The PDK used here is ASAP7 with modified .lib files: the timing, capacitance and power values were changed, while the .lef, .gds and wire RC files are unchanged. All results below are for the modified .lib, and differ from what the original PDK gives.

**src/rtl/pcie_wr_pkg.sv**
```systemverilog
// Shared definitions for the PCIe write-segment feeder: header field
// positions, FSM state encoding and beat-size helpers.
package pcie_wr_pkg;

    // Segment header layout (144 bits, upper bits are zero)
    localparam int HDR_W    = 144;
    localparam int ADDR_LSB = 0;
    localparam int ADDR_MSB = 63;
    localparam int LEN_LSB  = 64;
    localparam int LEN_MSB  = 76;
    localparam int TAG_LSB  = 77;
    localparam int TAG_MSB  = 84;
    localparam int LAST_BIT = 85;

    // Default data beat width in bits
    localparam int DEF_DWIDTH = 256;

    typedef enum logic [2:0] {
        IDLE = 3'd0,
        CALC = 3'd1,
        WAIT = 3'd2,
        DATA = 3'd3,
        HEAD = 3'd4
    } state_e;

    // Bytes carried by one data beat
    function automatic int beat_bytes(input int dwidth);
        return dwidth / 8;
    endfunction

    // Ceiling log2, used for the beat-byte shift and boundary offset width
    function automatic int log2_ceil(input int v);
        int r;
        r = 0;
        while ((1 << r) < v) r++;
        return r;
    endfunction

endpackage

```
**src/rtl/pcie_wr_seg.sv**
```systemverilog
// Splits byte-addressed write commands into BUFUNIT-bounded segments,
// streams each segment's beats into the FIFO data side, then commits one
// header per segment.
//
// Handshakes: a transfer happens on a rising edge where valid and ready are
// both high; ready never depends combinationally on the same port's valid.
// iPcie_ready is a segment-level credit, consulted only before a segment's
// data starts.
module pcie_wr_seg
    import pcie_wr_pkg::*;
#(
    parameter int BUFUNIT = 4096,
    parameter int DWIDTH  = DEF_DWIDTH,
    parameter int LEN_W   = 16
) (
    input  logic              user_clk,
    input  logic              user_rst_n,
    input  logic              iCmd_valid,
    output logic              oCmd_ready,
    input  logic [63:0]       iCmd_addr,
    input  logic [LEN_W-1:0]  iCmd_len,
    input  logic [7:0]        iCmd_tag,
    input  logic              iData_valid,
    output logic              oData_ready,
    input  logic [DWIDTH-1:0] iData,
    input  logic              iData_last,
    input  logic              iPcie_ready,
    output logic [HDR_W-1:0]  oPcie_headin,
    output logic              oPcie_Hwrreq,
    output logic [DWIDTH-1:0] oPcie_datain,
    output logic              oPcie_wrreq,
    output logic              oBusy,
    output logic              oErr,
    output logic [31:0]       oSeg_cnt,
    output logic [2:0]        oDbg_state
);

    localparam int BB      = beat_bytes(DWIDTH);
    localparam int LOG2_BB = log2_ceil(BB);
    localparam int BU_LOG2 = log2_ceil(BUFUNIT);
    localparam int CW      = LEN_W + 1;
    localparam int LEN_FW  = LEN_MSB - LEN_LSB + 1;

    localparam logic [CW-1:0] BU_C  = CW'(BUFUNIT);
    localparam logic [CW-1:0] BB_M1 = CW'(BB - 1);

    state_e          state_q, state_d;
    logic            cmd_ready_q, cmd_ready_d;
    logic [63:0]     addr_q, addr_d;
    logic [CW-1:0]   rem_q, rem_d;
    logic [CW-1:0]   seg_len_q, seg_len_d;
    logic [CW-1:0]   seg_beats_q, seg_beats_d;
    logic [CW-1:0]   beat_cnt_q, beat_cnt_d;
    logic [7:0]      tag_q, tag_d;
    logic            err_q, err_d;
    logic [31:0]     seg_cnt_q, seg_cnt_d;

    logic [CW-1:0]   room_c;
    logic [CW-1:0]   seg_len_c;
    logic            beat_fire;
    logic            last_beat;
    logic            final_seg;
    logic [HDR_W-1:0] hdr_c;

    // State and datapath registers; everything clears on reset
    always_ff @(posedge user_clk or negedge user_rst_n) begin
        if (!user_rst_n) begin
            state_q     <= IDLE;
            cmd_ready_q <= 1'b0;
            addr_q      <= '0;
            rem_q       <= '0;
            seg_len_q   <= '0;
            seg_beats_q <= '0;
            beat_cnt_q  <= '0;
            tag_q       <= '0;
            err_q       <= 1'b0;
            seg_cnt_q   <= '0;
        end else begin
            state_q     <= state_d;
            cmd_ready_q <= cmd_ready_d;
            addr_q      <= addr_d;
            rem_q       <= rem_d;
            seg_len_q   <= seg_len_d;
            seg_beats_q <= seg_beats_d;
            beat_cnt_q  <= beat_cnt_d;
            tag_q       <= tag_d;
            err_q       <= err_d;
            seg_cnt_q   <= seg_cnt_d;
        end
    end

    // Next-state logic: command intake, segment sizing, beat counting, commit
    always_comb begin
        state_d     = state_q;
        addr_d      = addr_q;
        rem_d       = rem_q;
        seg_len_d   = seg_len_q;
        seg_beats_d = seg_beats_q;
        beat_cnt_d  = beat_cnt_q;
        tag_d       = tag_q;
        err_d       = err_q;
        seg_cnt_d   = seg_cnt_q;

        room_c    = BU_C - CW'(addr_q[BU_LOG2-1:0]);
        seg_len_c = (rem_q < room_c) ? rem_q : room_c;
        beat_fire = (state_q == DATA) && iData_valid;
        last_beat = ((beat_cnt_q + CW'(1)) == seg_beats_q);
        final_seg = (rem_q == seg_len_q);

        case (state_q)
            IDLE: begin
                if (cmd_ready_q && iCmd_valid) begin
                    addr_d = iCmd_addr;
                    rem_d  = {1'b0, iCmd_len};
                    tag_d  = iCmd_tag;
                    if ((iCmd_addr[LOG2_BB-1:0] != '0) || (iCmd_len[1:0] != 2'b00)) begin
                        err_d = 1'b1;
                    end else if (iCmd_len != '0) begin
                        state_d = CALC;
                    end
                end
            end
            CALC: begin
                seg_len_d   = seg_len_c;
                seg_beats_d = (seg_len_c + BB_M1) >> LOG2_BB;
                beat_cnt_d  = '0;
                state_d     = WAIT;
            end
            WAIT: begin
                if (iPcie_ready) state_d = DATA;
            end
            DATA: begin
                if (beat_fire) begin
                    beat_cnt_d = beat_cnt_q + CW'(1);
                    // Last flag must sit on the final beat of the final segment only
                    if (iData_last != (last_beat && final_seg)) err_d = 1'b1;
                    if (last_beat) state_d = HEAD;
                end
            end
            HEAD: begin
                addr_d    = addr_q + 64'(seg_len_q);
                rem_d     = rem_q - seg_len_q;
                seg_cnt_d = seg_cnt_q + 32'd1;
                state_d   = final_seg ? IDLE : CALC;
            end
            default: state_d = IDLE;
        endcase

        // Registered so it stays low through reset and rises one cycle after
        cmd_ready_d = (state_d == IDLE);
    end

    // Header image, driven only during the commit cycle
    always_comb begin
        hdr_c = '0;
        if (state_q == HEAD) begin
            hdr_c[ADDR_MSB:ADDR_LSB] = addr_q;
            hdr_c[LEN_MSB:LEN_LSB]   = seg_len_q[LEN_FW-1:0];
            hdr_c[TAG_MSB:TAG_LSB]   = tag_q;
            hdr_c[LAST_BIT]          = final_seg;
        end
    end

    assign oCmd_ready   = cmd_ready_q;
    assign oData_ready  = (state_q == DATA);
    assign oPcie_wrreq  = beat_fire;
    assign oPcie_datain = beat_fire ? iData : '0;
    assign oPcie_Hwrreq = (state_q == HEAD);
    assign oPcie_headin = hdr_c;
    assign oBusy        = (state_q != IDLE);
    assign oErr         = err_q;
    assign oSeg_cnt     = seg_cnt_q;
    assign oDbg_state   = state_q;

endmodule

```
**config.mk**
```make
export PLATFORM = asap7
export DESIGN_NAME = pcie_wr_seg
export DESIGN_NICKNAME = d
export VERILOG_FILES = /design/src/rtl/pcie_wr_pkg.sv /design/src/rtl/pcie_wr_seg.sv
export SDC_FILE = /design/constraint.sdc
export NUM_CORES = 1
export LEC_CHECK = 0
export BUFFER_PORTS_ARGS = -buffer_cell BUFx2_ASAP7_75t_R
export CAP_MARGIN = 25
export CORE_MARGIN = 1
export CORE_UTILIZATION = 35
export CORNER = WC
export CTS_CLUSTER_DIAMETER = 20
export DETAILED_ROUTE_END_ITERATION = 6
export PLACE_DENSITY = 0.61
export SETUP_SLACK_MARGIN = 2.0
export SYNTH_ARGS = -nofsm -noshare
export SYNTH_HDL_FRONTEND = slang
export SYNTH_SLANG_ARGS = --single-unit
export WC_NLDM_LIB_FILES = /design/modified/asap7sc7p5t_AO_RVT_SS_nldm_211120.lib /design/modified/asap7sc7p5t_INVBUF_RVT_SS_nldm_220122.lib /design/modified/asap7sc7p5t_OA_RVT_SS_nldm_211120.lib /design/modified/asap7sc7p5t_SIMPLE_RVT_SS_nldm_211120.lib /design/modified/asap7sc7p5t_SEQ_RVT_SS_nldm_220123.lib
```
**constraint.sdc**
```tcl
# times in ps, capacitances in fF
create_clock -name user_clk -period 760 [get_ports user_clk]
set_clock_uncertainty 10 [all_clocks]
set_input_delay 76 -clock user_clk [delete_from_list [all_inputs] [get_ports user_clk]]
set_output_delay 76 -clock user_clk [all_outputs]
set_load 1 [all_outputs]
```
**asap7_excerpts/config.mk**
```make
# From asap7/config.mk (excerpt)
# The design's config.mk overrides what is set with ?=.
export DONT_USE_CELLS          = *x1p*_ASAP7* *xp*_ASAP7*
export DONT_USE_CELLS          += SDF* ICG*
export IO_PLACER_H             ?= M4
export IO_PLACER_V             ?= M5
export PLACE_DENSITY ?= 0.60
export MIN_ROUTING_LAYER       ?= M2
export MIN_CLK_ROUTING_LAYER   ?= M4
export MAX_ROUTING_LAYER       ?= M7
```
**asap7_excerpts/tech.lef**
```lef
# From asap7/lef/asap7_tech_1x_201209.lef (excerpt)
LAYER M1
  TYPE ROUTING ;
  DIRECTION VERTICAL ;
  PITCH 0.036 ;
  WIDTH 0.018 ;
END M1
LAYER M2
  TYPE ROUTING ;
  DIRECTION HORIZONTAL ;
  WIDTH 0.018 ;
  PITCH 0.045 0.036 ;
END M2
LAYER M3
  TYPE ROUTING ;
  DIRECTION VERTICAL ;
  PITCH 0.036 ;
  WIDTH 0.018 ;
END M3
LAYER M4
  TYPE ROUTING ;
  DIRECTION HORIZONTAL ;
  PITCH 0.048 ;
  WIDTH 0.024 ;
END M4
LAYER M5
  TYPE ROUTING ;
  DIRECTION VERTICAL ;
  PITCH 0.048 ;
  WIDTH 0.024 ;
END M5
LAYER M6
  TYPE ROUTING ;
  DIRECTION HORIZONTAL ;
  PITCH 0.064 ;
  WIDTH 0.032 ;
END M6
LAYER M7
  TYPE ROUTING ;
  DIRECTION VERTICAL ;
  PITCH 0.064 ;
  WIDTH 0.032 ;
  TYPE ROUTING ;
  DIRECTION VERTICAL ;
END M7
# From asap7/lef/asap7sc7p5t_28_R_1x_220121a.lef (excerpt)
SITE asap7sc7p5t
  CLASS CORE ;
  SIZE 0.054 BY 0.270 ;
END asap7sc7p5t
```
**asap7_excerpts/setRC.tcl**
```tcl
# From asap7/setRC.tcl (excerpt)
# Resistance in kohm and capacitance in fF, per um of wire. Final timing uses extracted values instead.
set_layer_rc -layer M2 -resistance 4.62311E-02 -capacitance 1.84542E-01
set_layer_rc -layer M3 -resistance 3.63251E-02 -capacitance 1.53955E-01
set_layer_rc -layer M4 -resistance 2.03083E-02 -capacitance 1.89434E-01
set_layer_rc -layer M5 -resistance 1.93005E-02 -capacitance 1.71593E-01
set_layer_rc -layer M6 -resistance 1.18619E-02 -capacitance 1.76146E-01
set_layer_rc -layer M7 -resistance 1.25311E-02 -capacitance 1.47030E-01
set_wire_rc -signal -resistance 3.23151E-02 -capacitance 1.73323E-01
set_wire_rc -clock -resistance 5.13971E-02 -capacitance 1.44549E-01
```
**asap7_excerpts/modified/cells.lib**
```liberty
/* modified .lib (not the original values) */
/* An excerpt, not the whole library; the values are the modified ones that the flow read. Cells:
   for some kinds of gate, the type with the most total area after synthesis. Some cells of the
   worst setup path after synthesis are included. Delay tables are given for some arcs of that path,
   cut to the rows and columns near its slews and loads. Where several tables fit an arc's edges,
   the slowest sets its delay; tables that set no delay on this path are left out. The other tables
   are samples, cut to their first index points. All files have the units and conditions of the
   first. Everything else is left out. */
/* /design/modified/asap7sc7p5t_AO_RVT_SS_nldm_211120.lib (modified) */
library (asap7sc7p5t_AO_RVT_SS_nldm_211120) {
  delay_model : table_lookup;
  capacitive_load_unit (1,ff);
  leakage_power_unit : "1pW";
  time_unit : "1ps";
  voltage_unit : "1V";
  nom_voltage : 0.63;
  lu_table_template (delay_template_7x7_x1) {
    variable_1 : input_net_transition;
    variable_2 : total_output_net_capacitance;
  }
  cell (AO21x1_ASAP7_75t_R) {
    area : 0.08748;
    leakage_power () {
      value : 1037.12;
    }
    pin (Y) {
      direction : output;
      function : "(A1 * A2) + (B)";
      timing () {
        related_pin : "A1";
        timing_sense : positive_unate;
        timing_type : combinational;
        cell_rise (delay_template_7x7_x1) {
          index_1 ("5, 10, 20");
          index_2 ("0.72, 1.44");
          values ( \
            "20.6055, 24.9903", \
            "21.66, 26.0473", \
            "23.6994, 28.0581" \
          );
        }
      }
    }
    pin (A1) {
      direction : input;
      capacitance : 0.499071;
      rise_capacitance : 0.499071;
      fall_capacitance : 0.491848;
    }
    pin (A2) {
      direction : input;
      capacitance : 0.512404;
      rise_capacitance : 0.512174;
      fall_capacitance : 0.512404;
    }
    pin (B) {
      direction : input;
      capacitance : 0.513267;
      rise_capacitance : 0.509581;
      fall_capacitance : 0.513267;
    }
  }
}
/* /design/modified/asap7sc7p5t_INVBUF_RVT_SS_nldm_220122.lib (modified) */
library (asap7sc7p5t_INVBUF_RVT_SS_nldm_211120) {
  lu_table_template (delay_template_7x7_x1) {
    variable_1 : input_net_transition;
    variable_2 : total_output_net_capacitance;
  }
  power_lut_template (power_template_7x7_x1) {
    variable_1 : input_transition_time;
    variable_2 : total_output_net_capacitance;
  }
  cell (BUFx2_ASAP7_75t_R) {
    area : 0.0729;
    leakage_power () {
      value : 1395.57;
    }
    pin (Y) {
      direction : output;
      function : "A";
      timing () {
        related_pin : "A";
        timing_sense : positive_unate;
        timing_type : combinational;
        cell_rise (delay_template_7x7_x1) {
          index_1 ("5, 10");
          index_2 ("1.44, 2.88, 5.76");
          values ( \
            "13.912, 16.9317, 22.4383", \
            "14.9934, 18.0266, 23.4765" \
          );
        }
      }
      internal_power () {
        related_pin : "A";
        rise_power (power_template_7x7_x1) {
          index_1 ("5, 10, 20");
          index_2 ("1.44, 2.88");
          values ( \
            "0.197185, 0.206166", \
            "0.194459, 0.203139", \
            "0.188461, 0.195817" \
          );
        }
      }
    }
    pin (A) {
      direction : input;
      capacitance : 0.491305;
      rise_capacitance : 0.491305;
      fall_capacitance : 0.491184;
    }
  }
  cell (INVx1_ASAP7_75t_R) {
    area : 0.04374;
    leakage_power () {
      value : 261.648;
    }
    pin (Y) {
      direction : output;
      function : "!A";
      timing () {
        related_pin : "A";
        timing_sense : negative_unate;
        timing_type : combinational;
        cell_rise (delay_template_7x7_x1) {
          index_1 ("5, 10");
          index_2 ("0.72, 1.44");
          values ( \
            "8.74371, 12.8685", \
            "10.3008, 14.4541" \
          );
        }
      }
    }
    pin (A) {
      direction : input;
      capacitance : 0.474588;
      rise_capacitance : 0.474588;
      fall_capacitance : 0.474052;
    }
  }
}
/* /design/modified/asap7sc7p5t_OA_RVT_SS_nldm_211120.lib (modified) */
library (asap7sc7p5t_OA_RVT_SS_nldm_211120) {
  lu_table_template (delay_template_7x7_x1) {
    variable_1 : input_net_transition;
    variable_2 : total_output_net_capacitance;
  }
  cell (OA21x2_ASAP7_75t_R) {
    area : 0.10206;
    leakage_power () {
      value : 1297.75;
    }
    pin (Y) {
      direction : output;
      function : "(A1 * B) + (A2 * B)";
      timing () {
        related_pin : "A1";
        timing_sense : positive_unate;
        timing_type : combinational;
        cell_rise (delay_template_7x7_x1) {
          index_1 ("5, 10, 20");
          index_2 ("1.44, 2.88, 5.76");
          values ( \
            "20.2322, 24.1197, 30.9048", \
            "21.258, 25.1509, 31.9382", \
            "23.5711, 27.4453, 34.2379" \
          );
        }
      }
    }
    pin (A1) {
      direction : input;
      capacitance : 0.548915;
      rise_capacitance : 0.543914;
      fall_capacitance : 0.548915;
    }
    pin (A2) {
      direction : input;
      capacitance : 0.580929;
      rise_capacitance : 0.580929;
      fall_capacitance : 0.580095;
    }
    pin (B) {
      direction : input;
      capacitance : 0.568821;
      rise_capacitance : 0.568821;
      fall_capacitance : 0.562335;
    }
  }
}
/* /design/modified/asap7sc7p5t_SIMPLE_RVT_SS_nldm_211120.lib (modified) */
library (asap7sc7p5t_SIMPLE_RVT_SS_nldm_211120) {
  lu_table_template (delay_template_7x7_x1) {
    variable_1 : input_net_transition;
    variable_2 : total_output_net_capacitance;
  }
  power_lut_template (power_template_7x7_x1) {
    variable_1 : input_transition_time;
    variable_2 : total_output_net_capacitance;
  }
  cell (AND3x1_ASAP7_75t_R) {
    area : 0.08748;
    leakage_power () {
      value : 603.12;
    }
    pin (Y) {
      direction : output;
      function : "(A * B * C)";
      timing () {
        related_pin : "A";
        timing_sense : positive_unate;
        timing_type : combinational;
        cell_rise (delay_template_7x7_x1) {
          index_1 ("5, 10, 20");
          index_2 ("0.72, 1.44");
          values ( \
            "30.7448, 36.3378", \
            "31.9054, 37.4653", \
            "34.5656, 40.1419" \
          );
        }
      }
      internal_power () {
        related_pin : "C";
        rise_power (power_template_7x7_x1) {
          index_1 ("5, 10, 20");
          index_2 ("0.72, 1.44, 2.88");
          values ( \
            "0.0638091, 0.0661803, 0.0686184", \
            "0.0622863, 0.0646048, 0.0670404", \
            "0.0601651, 0.0623368, 0.0647201" \
          );
        }
      }
    }
    pin (A) {
      direction : input;
      capacitance : 0.499288;
      rise_capacitance : 0.497812;
      fall_capacitance : 0.499288;
    }
    pin (B) {
      direction : input;
      capacitance : 0.465131;
      rise_capacitance : 0.465131;
      fall_capacitance : 0.456805;
    }
    pin (C) {
      direction : input;
      capacitance : 0.464412;
      rise_capacitance : 0.464412;
      fall_capacitance : 0.454478;
    }
  }
  cell (MAJx2_ASAP7_75t_R) {
    area : 0.13122;
    leakage_power () {
      value : 1802.74;
    }
    pin (Y) {
      direction : output;
      function : "(A * B) + (A * C) + (B * C)";
      timing () {
        related_pin : "A";
        timing_sense : positive_unate;
        timing_type : combinational;
        cell_rise (delay_template_7x7_x1) {
          index_1 ("5, 10");
          index_2 ("1.44, 2.88");
          values ( \
            "26.9535, 31.9596", \
            "28.2501, 33.2422" \
          );
        }
      }
    }
    pin (A) {
      direction : input;
      capacitance : 0.439145;
      rise_capacitance : 0.438919;
      fall_capacitance : 0.439145;
    }
    pin (B) {
      direction : input;
      capacitance : 0.826522;
      rise_capacitance : 0.819886;
      fall_capacitance : 0.826522;
    }
    pin (C) {
      direction : input;
      capacitance : 0.697271;
      rise_capacitance : 0.697271;
      fall_capacitance : 0.695922;
    }
  }
  cell (NAND2x1_ASAP7_75t_R) {
    area : 0.08748;
    leakage_power () {
      value : 499.751;
    }
    pin (Y) {
      direction : output;
      function : "(!A) + (!B)";
      timing () {
        related_pin : "A";
        timing_sense : negative_unate;
        timing_type : combinational;
        cell_rise (delay_template_7x7_x1) {
          index_1 ("5, 10");
          index_2 ("0.72, 1.44, 2.88");
          values ( \
            "9.66157, 12.7251, 18.7231", \
            "10.7228, 13.8127, 19.8356" \
          );
        }
      }
    }
    pin (A) {
      direction : input;
      capacitance : 0.712172;
      rise_capacitance : 0.712172;
      fall_capacitance : 0.687163;
    }
    pin (B) {
      direction : input;
      capacitance : 0.711822;
      rise_capacitance : 0.711751;
      fall_capacitance : 0.711822;
    }
  }
  cell (NOR2x1_ASAP7_75t_R) {
    area : 0.08748;
    leakage_power () {
      value : 554.537;
    }
    pin (Y) {
      direction : output;
      function : "(!A * !B)";
      timing () {
        related_pin : "A";
        timing_sense : negative_unate;
        timing_type : combinational;
        cell_rise (delay_template_7x7_x1) {
          index_1 ("5, 10");
          index_2 ("0.72, 1.44, 2.88");
          values ( \
            "7.94848, 10.599, 15.8423", \
            "8.87878, 11.549, 16.8138" \
          );
        }
      }
    }
    pin (A) {
      direction : input;
      capacitance : 0.893195;
      rise_capacitance : 0.867437;
      fall_capacitance : 0.893195;
    }
    pin (B) {
      direction : input;
      capacitance : 0.907871;
      rise_capacitance : 0.907871;
      fall_capacitance : 0.906234;
    }
  }
  cell (OR2x2_ASAP7_75t_R) {
    area : 0.08748;
    pin (Y) {
      direction : output;
      function : "(A) + (B)";
      timing () {
        related_pin : "B";
        timing_sense : positive_unate;
        timing_type : combinational;
        cell_fall (delay_template_7x7_x1) {
          index_1 ("10, 20, 40");
          index_2 ("1.44, 2.88, 5.76");
          values ( \
            "32.0148, 36.6624, 44.325", \
            "34.5275, 39.186, 46.8501", \
            "40.0822, 44.7039, 52.3275" \
          );
        }
      }
    }
    pin (A) {
      direction : input;
      capacitance : 0.458843;
      rise_capacitance : 0.450704;
      fall_capacitance : 0.458843;
    }
    pin (B) {
      direction : input;
      capacitance : 0.472216;
      rise_capacitance : 0.472216;
      fall_capacitance : 0.471241;
    }
  }
  cell (OR3x1_ASAP7_75t_R) {
    area : 0.08748;
    leakage_power () {
      value : 709.027;
    }
    pin (Y) {
      direction : output;
      function : "(A) + (B) + (C)";
      timing () {
        related_pin : "A";
        timing_sense : positive_unate;
        timing_type : combinational;
        cell_fall (delay_template_7x7_x1) {
          index_1 ("20, 40, 80");
          index_2 ("0.72, 1.44");
          values ( \
            "38.4718, 43.389", \
            "43.4057, 48.2924", \
            "51.7867, 57.0854" \
          );
        }
      }
      timing () {
        related_pin : "C";
        timing_sense : positive_unate;
        timing_type : combinational;
        cell_fall (delay_template_7x7_x1) {
          index_1 ("20, 40, 80");
          index_2 ("1.44, 2.88");
          values ( \
            "46.1116, 54.1469", \
            "49.3736, 57.3814", \
            "54.8166, 63.0193" \
          );
        }
      }
    }
    pin (A) {
      direction : input;
      capacitance : 0.532704;
      rise_capacitance : 0.532704;
      fall_capacitance : 0.531986;
    }
    pin (B) {
      direction : input;
      capacitance : 0.495576;
      rise_capacitance : 0.48918;
      fall_capacitance : 0.495576;
    }
    pin (C) {
      direction : input;
      capacitance : 0.496081;
      rise_capacitance : 0.487415;
      fall_capacitance : 0.496081;
    }
  }
  cell (OR4x1_ASAP7_75t_R) {
    area : 0.10206;
    pin (Y) {
      direction : output;
      function : "(A) + (B) + (C) + (D)";
      timing () {
        related_pin : "D";
        timing_sense : positive_unate;
        timing_type : combinational;
        cell_fall (delay_template_7x7_x1) {
          index_1 ("20, 40, 80, 160");
          index_2 ("0.72, 1.44, 2.88");
          values ( \
            "53.1375, 58.7604, 67.745", \
            "55.9737, 61.6032, 70.5808", \
            "60.8528, 66.554, 75.5644", \
            "66.949, 72.9394, 82.3529" \
          );
        }
      }
    }
    pin (A) {
      direction : input;
      capacitance : 0.537368;
      rise_capacitance : 0.537368;
      fall_capacitance : 0.534635;
    }
    pin (B) {
      direction : input;
      capacitance : 0.494584;
      rise_capacitance : 0.488377;
      fall_capacitance : 0.494584;
    }
    pin (C) {
      direction : input;
      capacitance : 0.490677;
      rise_capacitance : 0.483009;
      fall_capacitance : 0.490677;
    }
    pin (D) {
      direction : input;
      capacitance : 0.509198;
      rise_capacitance : 0.499832;
      fall_capacitance : 0.509198;
    }
  }
  cell (OR5x1_ASAP7_75t_R) {
    area : 0.11664;
    pin (Y) {
      direction : output;
      function : "(A) + (B) + (C) + (D) + (E)";
      timing () {
        related_pin : "E";
        timing_sense : positive_unate;
        timing_type : combinational;
        cell_fall (delay_template_7x7_x1) {
          index_1 ("10, 20, 40, 80");
          index_2 ("1.44, 2.88");
          values ( \
            "70.2174, 80.1845", \
            "71.9073, 81.8541", \
            "74.6481, 84.6213", \
            "79.2309, 89.1629" \
          );
        }
      }
    }
    pin (A) {
      direction : input;
      capacitance : 0.468566;
      rise_capacitance : 0.468566;
      fall_capacitance : 0.466547;
    }
    pin (B) {
      direction : input;
      capacitance : 0.421697;
      rise_capacitance : 0.415648;
      fall_capacitance : 0.421697;
    }
    pin (C) {
      direction : input;
      capacitance : 0.420198;
      rise_capacitance : 0.412324;
      fall_capacitance : 0.420198;
    }
    pin (D) {
      direction : input;
      capacitance : 0.42144;
      rise_capacitance : 0.412165;
      fall_capacitance : 0.42144;
    }
    pin (E) {
      direction : input;
      capacitance : 0.45752;
      rise_capacitance : 0.447285;
      fall_capacitance : 0.45752;
    }
  }
  cell (TIEHIx1_ASAP7_75t_R) {
    area : 0.04374;
    leakage_power () {
      value : 0.880246;
    }
    pin (H) {
      direction : output;
      function : "1";
    }
  }
  cell (XNOR2x2_ASAP7_75t_R) {
    area : 0.16038;
    leakage_power () {
      value : 1541.58;
    }
    pin (Y) {
      direction : output;
      function : "(A * B) + (!A * !B)";
      timing () {
        related_pin : "B";
        timing_sense : negative_unate;
        timing_type : combinational;
        when : "!A";
        cell_rise (delay_template_7x7_x1) {
          index_1 ("5, 10, 20, 40");
          index_2 ("1.44, 2.88");
          values ( \
            "37.9015, 42.5597", \
            "38.9985, 43.6598", \
            "41.635, 46.2892", \
            "46.6407, 51.3028" \
          );
        }
      }
    }
    pin (A) {
      direction : input;
      capacitance : 0.775884;
      rise_capacitance : 0.775184;
      fall_capacitance : 0.775884;
    }
    pin (B) {
      direction : input;
      capacitance : 0.73856;
      rise_capacitance : 0.73856;
      fall_capacitance : 0.665337;
    }
  }
}
/* /design/modified/asap7sc7p5t_SEQ_RVT_SS_nldm_220123.lib (modified) */
library (asap7sc7p5t_SEQ_RVT_SS_nldm_220123) {
  lu_table_template (delay_template_7x7) {
    variable_1 : input_net_transition;
    variable_2 : total_output_net_capacitance;
  }
  power_lut_template (passive_power_template_7x1) {
    variable_1 : input_transition_time;
  }
  cell (DFFASRHQNx1_ASAP7_75t_R) {
    area : 0.37908;
    leakage_power () {
      value : 2562.81;
    }
    pin (QN) {
      direction : output;
      function : "IQN";
      timing () {
        related_pin : "CLK";
        timing_sense : non_unate;
        timing_type : rising_edge;
        cell_fall (delay_template_7x7) {
          index_1 ("5, 10");
          index_2 ("1.44, 2.88");
          values ( \
            "54.716, 63.3753", \
            "55.8465, 64.5075" \
          );
        }
      }
    }
    pin (CLK) {
      direction : input;
      capacitance : 0.468701;
      rise_capacitance : 0.468701;
      fall_capacitance : 0.468068;
      internal_power () {
        when : "(!D * !RESETN * !SETN * !QN)";
        rise_power (passive_power_template_7x1) {
          index_1 ("5, 10");
          values ( \
            "0.167692, 0.16645" \
          );
        }
      }
    }
    pin (D) {
      direction : input;
      capacitance : 0.570036;
      rise_capacitance : 0.570036;
      fall_capacitance : 0.563428;
    }
    pin (RESETN) {
      direction : input;
      capacitance : 0.760347;
      rise_capacitance : 0.760347;
      fall_capacitance : 0.757151;
    }
    pin (SETN) {
      direction : input;
      capacitance : 1.10852;
      rise_capacitance : 1.10852;
      fall_capacitance : 1.10797;
    }
    ff (IQN,IQNN) {
      clear : "!SETN";
      clocked_on : "CLK";
      next_state : "!D";
      preset : "!RESETN";
    }
  }
}
```
The following results are with the modified .lib, not the original.
-- Word level (Yosys, flattened, before mapping)
Index checks and enable logic that the tools add are counted.
- output and inout bits: 441
- register bits after elaboration: 172
- logic and storage cells: 67
- input bits: 350
- reductions and logical operators: 17
- equal/unequal tests: 11
- add/subtract/negate cells: 6
- magnitude comparators: 1
- muxes and demuxes: 22
- operators with widths (kind ; count):
    2-to-1 mux 256 bit ; 1
    one-hot mux 64 bit (2 select lines) ; 1
    2-to-1 mux 86 bit ; 1
    one-hot mux 17 bit (2 select lines) ; 2
    adder 64 x 17 -> 64 bit ; 1
    2-to-1 mux 64 bit ; 1
    2-to-1 mux 17 bit ; 3
    adder 32 x 1 -> 32 bit (second input constant) ; 1
    2-to-1 mux 3 bit ; 6
    adder 17 x 1 -> 17 bit (second input constant) ; 1
    adder 17 x 5 -> 17 bit (second input constant) ; 1
    == test 17 x 12 -> 1 bit ; 1
    == test 17 bit ; 1
    < comparator 17 bit ; 1
    subtractor 17 bit ; 1
    nonzero test 16 bit ; 1
    one-hot mux 3 bit (5 select lines) ; 1
    subtractor 13 x 12 -> 14 bit (first input constant) ; 1
    nonzero test 2 bit ; 4
    == test 3 x 2 -> 1 bit (second input constant) ; 2
    zero test 3 bit ; 2
    AND reduction 2 bit ; 3
    2-to-1 mux 1 bit ; 5
    AND reduction 5 bit ; 1
    10 further kinds ; 14

-- Longest topological paths before layout
- word-level depth: 7
- depth in mapped cells: 16

-- Worst setup path after synthesis
No wires, ideal clock.
- path type: register to register
- start: register seg_cnt_q[0], in the netlist oSeg_cnt[0]
- end: register seg_cnt_q[31], in the netlist oSeg_cnt[31]
- buffers on the path: 0
- library setup time: 20.6 ps
- slack: 55.7 ps
- cell stages (with the launch flop): 11
- arrival: 673.7 ps
- required time: 729.4 ps
- cells stage by stage: DFFASRHQNx1 > OR3x1 > OR5x1 > OR5x1 > OR5x1 > OR3x1 > OR2x2 > OR4x1 > OR5x1 > OR4x1 > XNOR2x2
- longest elaborated chain between the ends: 1
- ends and longest elaborated chain (item ; line ; source):
    start, declared ; pcie_wr_seg.sv:56 ; logic [31:0] seg_cnt_q, seg_cnt_d;
    start signal, assigned ; pcie_wr_seg.sv:88 ; seg_cnt_q <= seg_cnt_d;
    adder 32 x 1 -> 32 bit ; pcie_wr_seg.sv:143 ; seg_cnt_d = seg_cnt_q + 32'd1;
Every way passes these cells.
A chain may end at the register's enable or synchronous reset.

-- Worst setup path after layout
Same ends and word-level chain as after synthesis.

-- Use of the excerpt's cells after synthesis
- cells by type (library cell ; count ; area (µm²)):
    DFFASRHQNx1 ; 164 ; 62.169
    AND3x1 ; 297 ; 25.982
    BUFx2 ; 215 ; 15.674
    AO21x1 ; 150 ; 13.122
    XNOR2x2 ; 75 ; 12.028
    OR3x1 ; 91 ; 7.961
    INVx1 ; 181 ; 7.917
    OA21x2 ; 66 ; 6.736
    OR4x1 ; 62 ; 6.328
    NAND2x1 ; 67 ; 5.861
    NOR2x1 ; 48 ; 4.199
    OR5x1 ; 27 ; 3.149
    OR2x2 ; 33 ; 2.887
    MAJx2 ; 18 ; 2.362
    TIEHIx1 ; 1 ; 0.044
    types not in the excerpt (27) ; 359 ; 42.924
    all cells ; 1854 ; 219.342

-- Cell delays on the worst setup path before layout
No wires, ideal clock.
- path type: register to register
- launch clock arrival: 0.0 ps
- arc by arc (library cell ; timing arc ; edge in and out ; input slew (ps) ; load capacitance (fF) ; arc delay (ps)):
    DFFASRHQNx1 ; CLK -> QN ; rise -> fall ; 0.0 ; 2.28 ; 58.6
    OR3x1 ; A -> Y ; fall -> fall ; 32.8 ; 0.95 ; 43.2
    OR5x1 ; E -> Y ; fall -> fall ; 19.0 ; 2.55 ; 79.4
    OR5x1 ; E -> Y ; fall -> fall ; 40.5 ; 2.55 ; 82.4
    OR5x1 ; E -> Y ; fall -> fall ; 40.5 ; 2.09 ; 79.2
    OR3x1 ; C -> Y ; fall -> fall ; 36.4 ; 2.03 ; 52.1
    OR2x2 ; B -> Y ; fall -> fall ; 28.3 ; 3.09 ; 42.0
    OR4x1 ; C -> Y ; fall -> fall ; 23.0 ; 1.98 ; 61.7
    OR5x1 ; D -> Y ; fall -> fall ; 31.5 ; 2.60 ; 80.7
    OR4x1 ; D -> Y ; fall -> fall ; 41.0 ; 0.67 ; 55.7
    XNOR2x2 ; B -> Y ; fall -> rise ; 19.4 ; 0.57 ; 38.7
- arrival: 673.7 ps
- required time: 729.4 ps
- slack: 55.7 ps

The following results are with the modified .lib, not the original.
==> qor.csv <==
metric;value;unit
fin_tns_setup;0;ps
ys_warn_count;1;
worstRegToRegCells;10;
cellLeakagePower;1.97;uW
max_freq;1370;MHz
cp-end-kind;flip-flop;
first_pass_iters;4;
power;1550;uW
holdBufCountCts;0;
drc;0;
fillers;3333;
grt_pass1_vias;19600;
vdd_drop_max;3.16;mV
yosysTopAreaCell;DFFASRHQNx1;
start_util;35.3;%
core-area;621;um^2
finish.net_count;2988;
setup_viol;0;
numPortBuffers;732;
tightest_slew;261;ps
crit_type;reg -> reg;
wl_m2;2.59;mm
slowest_delay;88;ps
synth_area_leaders;DFFASRHQNx1 28%, AND3x1 12%, BUFx2 7.1%;
vias;22000;
cts_max_level;4;
cp_common_cell;OR5x1;
die_x;27.0;um
post_cts_resized;0;
crit_fanout;5;
synth-seq-cells;164;
netlist_area;219;um^2
synthTopCellsByCount;297 x AND3x1, 215 x BUFx2, 181 x INVx1;
required;791;ps
status;complete, no violations;
avgSynthCellArea;0.118;um^2
drive_gt1_share;43.4;%
post-route-util;45.4;%
clk_pin_slew;12;ps
max_slew_margin;18.5;%
netlist_instances;1854;
routed_via_density;7.78;
ant_nets;0;
m3_length;3.91;mm
synth_ff_type;DFFASRHQNx1;
synth_most_common_cell;AND3x1;
dieArea;731;um^2
finalCritPeriodShare;96.3;%
root_buffer;BUFx8;
rsz0062_at_grt;no;
min_period;732;ps
seqCellArea;62.2;um^2
wl_m4;1.26;mm
num_rows;92;
avgRoutedWirePerCell;3.02;um
power.density;5490;nW/um^2
tritoncts_num_sinks;164;
die_y;27.0;um
drt-initial-drc-count;567;
dp_hpwl;6.90;mm
num_antenna_cells;0;
ys_types;42;
gp_congestion;0.645;
drt-total-wl;8.56;mm
insertion_delay;65;ps
ys_async_sr_fraction;100;%
drv_slew;0;
overflow;0;
numCtsBuffers;17;
syn_to_final_growth;28.7;%
timing.final.hold_violations;0;
cp.arrival;763;ps
yosysTopAreaCellShare;28.3;%
grt_use_total;13.4;%
startpoint_type;flip-flop;
grt_max_degree;158;
ys_seq_area_share;28.3;%
cts_tree;built;
min_path_cells;3;
path_cells;OR3x1, OR5x1, OR5x1, OR5x1, OR3x1, OR2x2, OR4x1, OR5x1, OR4x1, XNOR2x2;
hold_ws;20.8;ps
grt_pass1_wl;12.0;mm
maxCapViolations;0;
hp-class;in -> reg;
ctsLongestPathBuffers;2;
io_pins;791;
post-cts-setup-buffer-count;0;
slowest_stage;OR5x1;
multiInputGateArea;133;um^2
## final cells by class
type,instances,share of cell area [%]
clock buffers,18,1.92
clock inverters,13,0.635
inverters,181,2.82
multi-input cells,1292,47.3
flip-flops and latches,164,22.0
well taps,184,1.90
tie cells,222,3.44
repair buffers,758,20.0
## state kept, by name (all words and copies together) (netlist names)
name and cells:
seg_len_q 13, beat_cnt_q 17, oErr 1, oSeg_cnt 32, oCmd_ready 1, oDbg_state 3
seg_beats_q 8, tag_q 8, rem_q 17, addr_q 64
## cell usage in the layout, fill, tap and decap left out, types with 4 or more instances in the layout
master	synthesis	layout
NAND3x1	6	6
AOI211x1	6	6
TIEHIx1	1	164
AND3x1	297	297
BUFx6f	0	5
OR5x1	27	27
NOR2x1	48	48
BUFx3	0	20
OAI21x1	40	40
INVx1	181	182
AO32x1	27	27
TIELOx1	1	58
OR3x1	91	91
OAI22x1	7	7
OA211x2	20	20
OR4x1	62	62
MAJx2	18	18
INVx5	0	4
AOI21x1	11	11
AND5x1	6	6
OR2x2	33	33
XOR2x2	19	19
OA21x2	66	66
XNOR2x2	75	75
NAND2x1	67	67
AOI22x1	7	7
AO22x1	23	23
DFFASRHQNx1	164	164
BUFx16f	0	16
AND4x1	26	26
BUFx2	215	730
NOR3x1	6	6
AND2x2	111	111
AO221x1	22	22
AO21x1	150	150
## layer usage
layer  global-route usage [%]  share of wire (%)  vias to the layer above
M1                          -                  -                     7797
M2                       25.7                 30                    11700
M3                       25.7                 46                     1965
M4                       7.36                 15                      529
M5                       7.39                9.2                        4
M6                          0               0.11                        0
M7                          0                  0                        -
## cells by family (layout without fill, tap and decap cells)
logic type	after synthesis	after routing	synth area share [%]
buf+inv	396	970	10.8
fa+ha+maj	20	20	1.26
other cells	2	222	0.0399
simple gates	780	780	32.5
xor+xnor	94	94	6.87
flops	164	164	28.3
compound gates	398	398	20.2
## worst max-delay path: cells and delay by family (launching register included)
family                    cells  cell delay, ps
and+or+nand+nor               9             596
DFF                           1              63
xor gates and xnor gates      1              39
## path summary, 6_finish.rpt
path                                    startpoint                        to  slack (ps)
max                        oSeg_cnt[0]$_DFFE_PN0P_  oSeg_cnt[31]$_DFFE_PN0P_          28
min                                  iCmd_addr[28]    addr_q[28]$_DFFE_PN0P_          21
max reg2reg                oSeg_cnt[0]$_DFFE_PN0P_  oSeg_cnt[31]$_DFFE_PN0P_          28
min reg2reg                       oErr$_DFFE_PN0P_          oErr$_DFFE_PN0P_          36
max in group asynchronous               user_rst_n  oSeg_cnt[26]$_DFFE_PN0P_         554
min in group asynchronous               user_rst_n    addr_q[37]$_DFFE_PN0P_          22
## metrics by stage
step,cells,cell area (um^2),worst slack (ps)
after global routing,2832,282,9.71
after global placement,2800,275,35.6
after floorplan,2074,229,55.7
final,2832,282,27.9
after CTS,2831,282,25.4
after detailed placement,2800,275,28.2
## where the power goes
group / switching [uW] / internal [uW]
Clock: 96.2 / 177
Combinational: 395 / 509
Sequential: 139 / 231
Total: 630 / 918
Power figures use the tool's default switching activity.
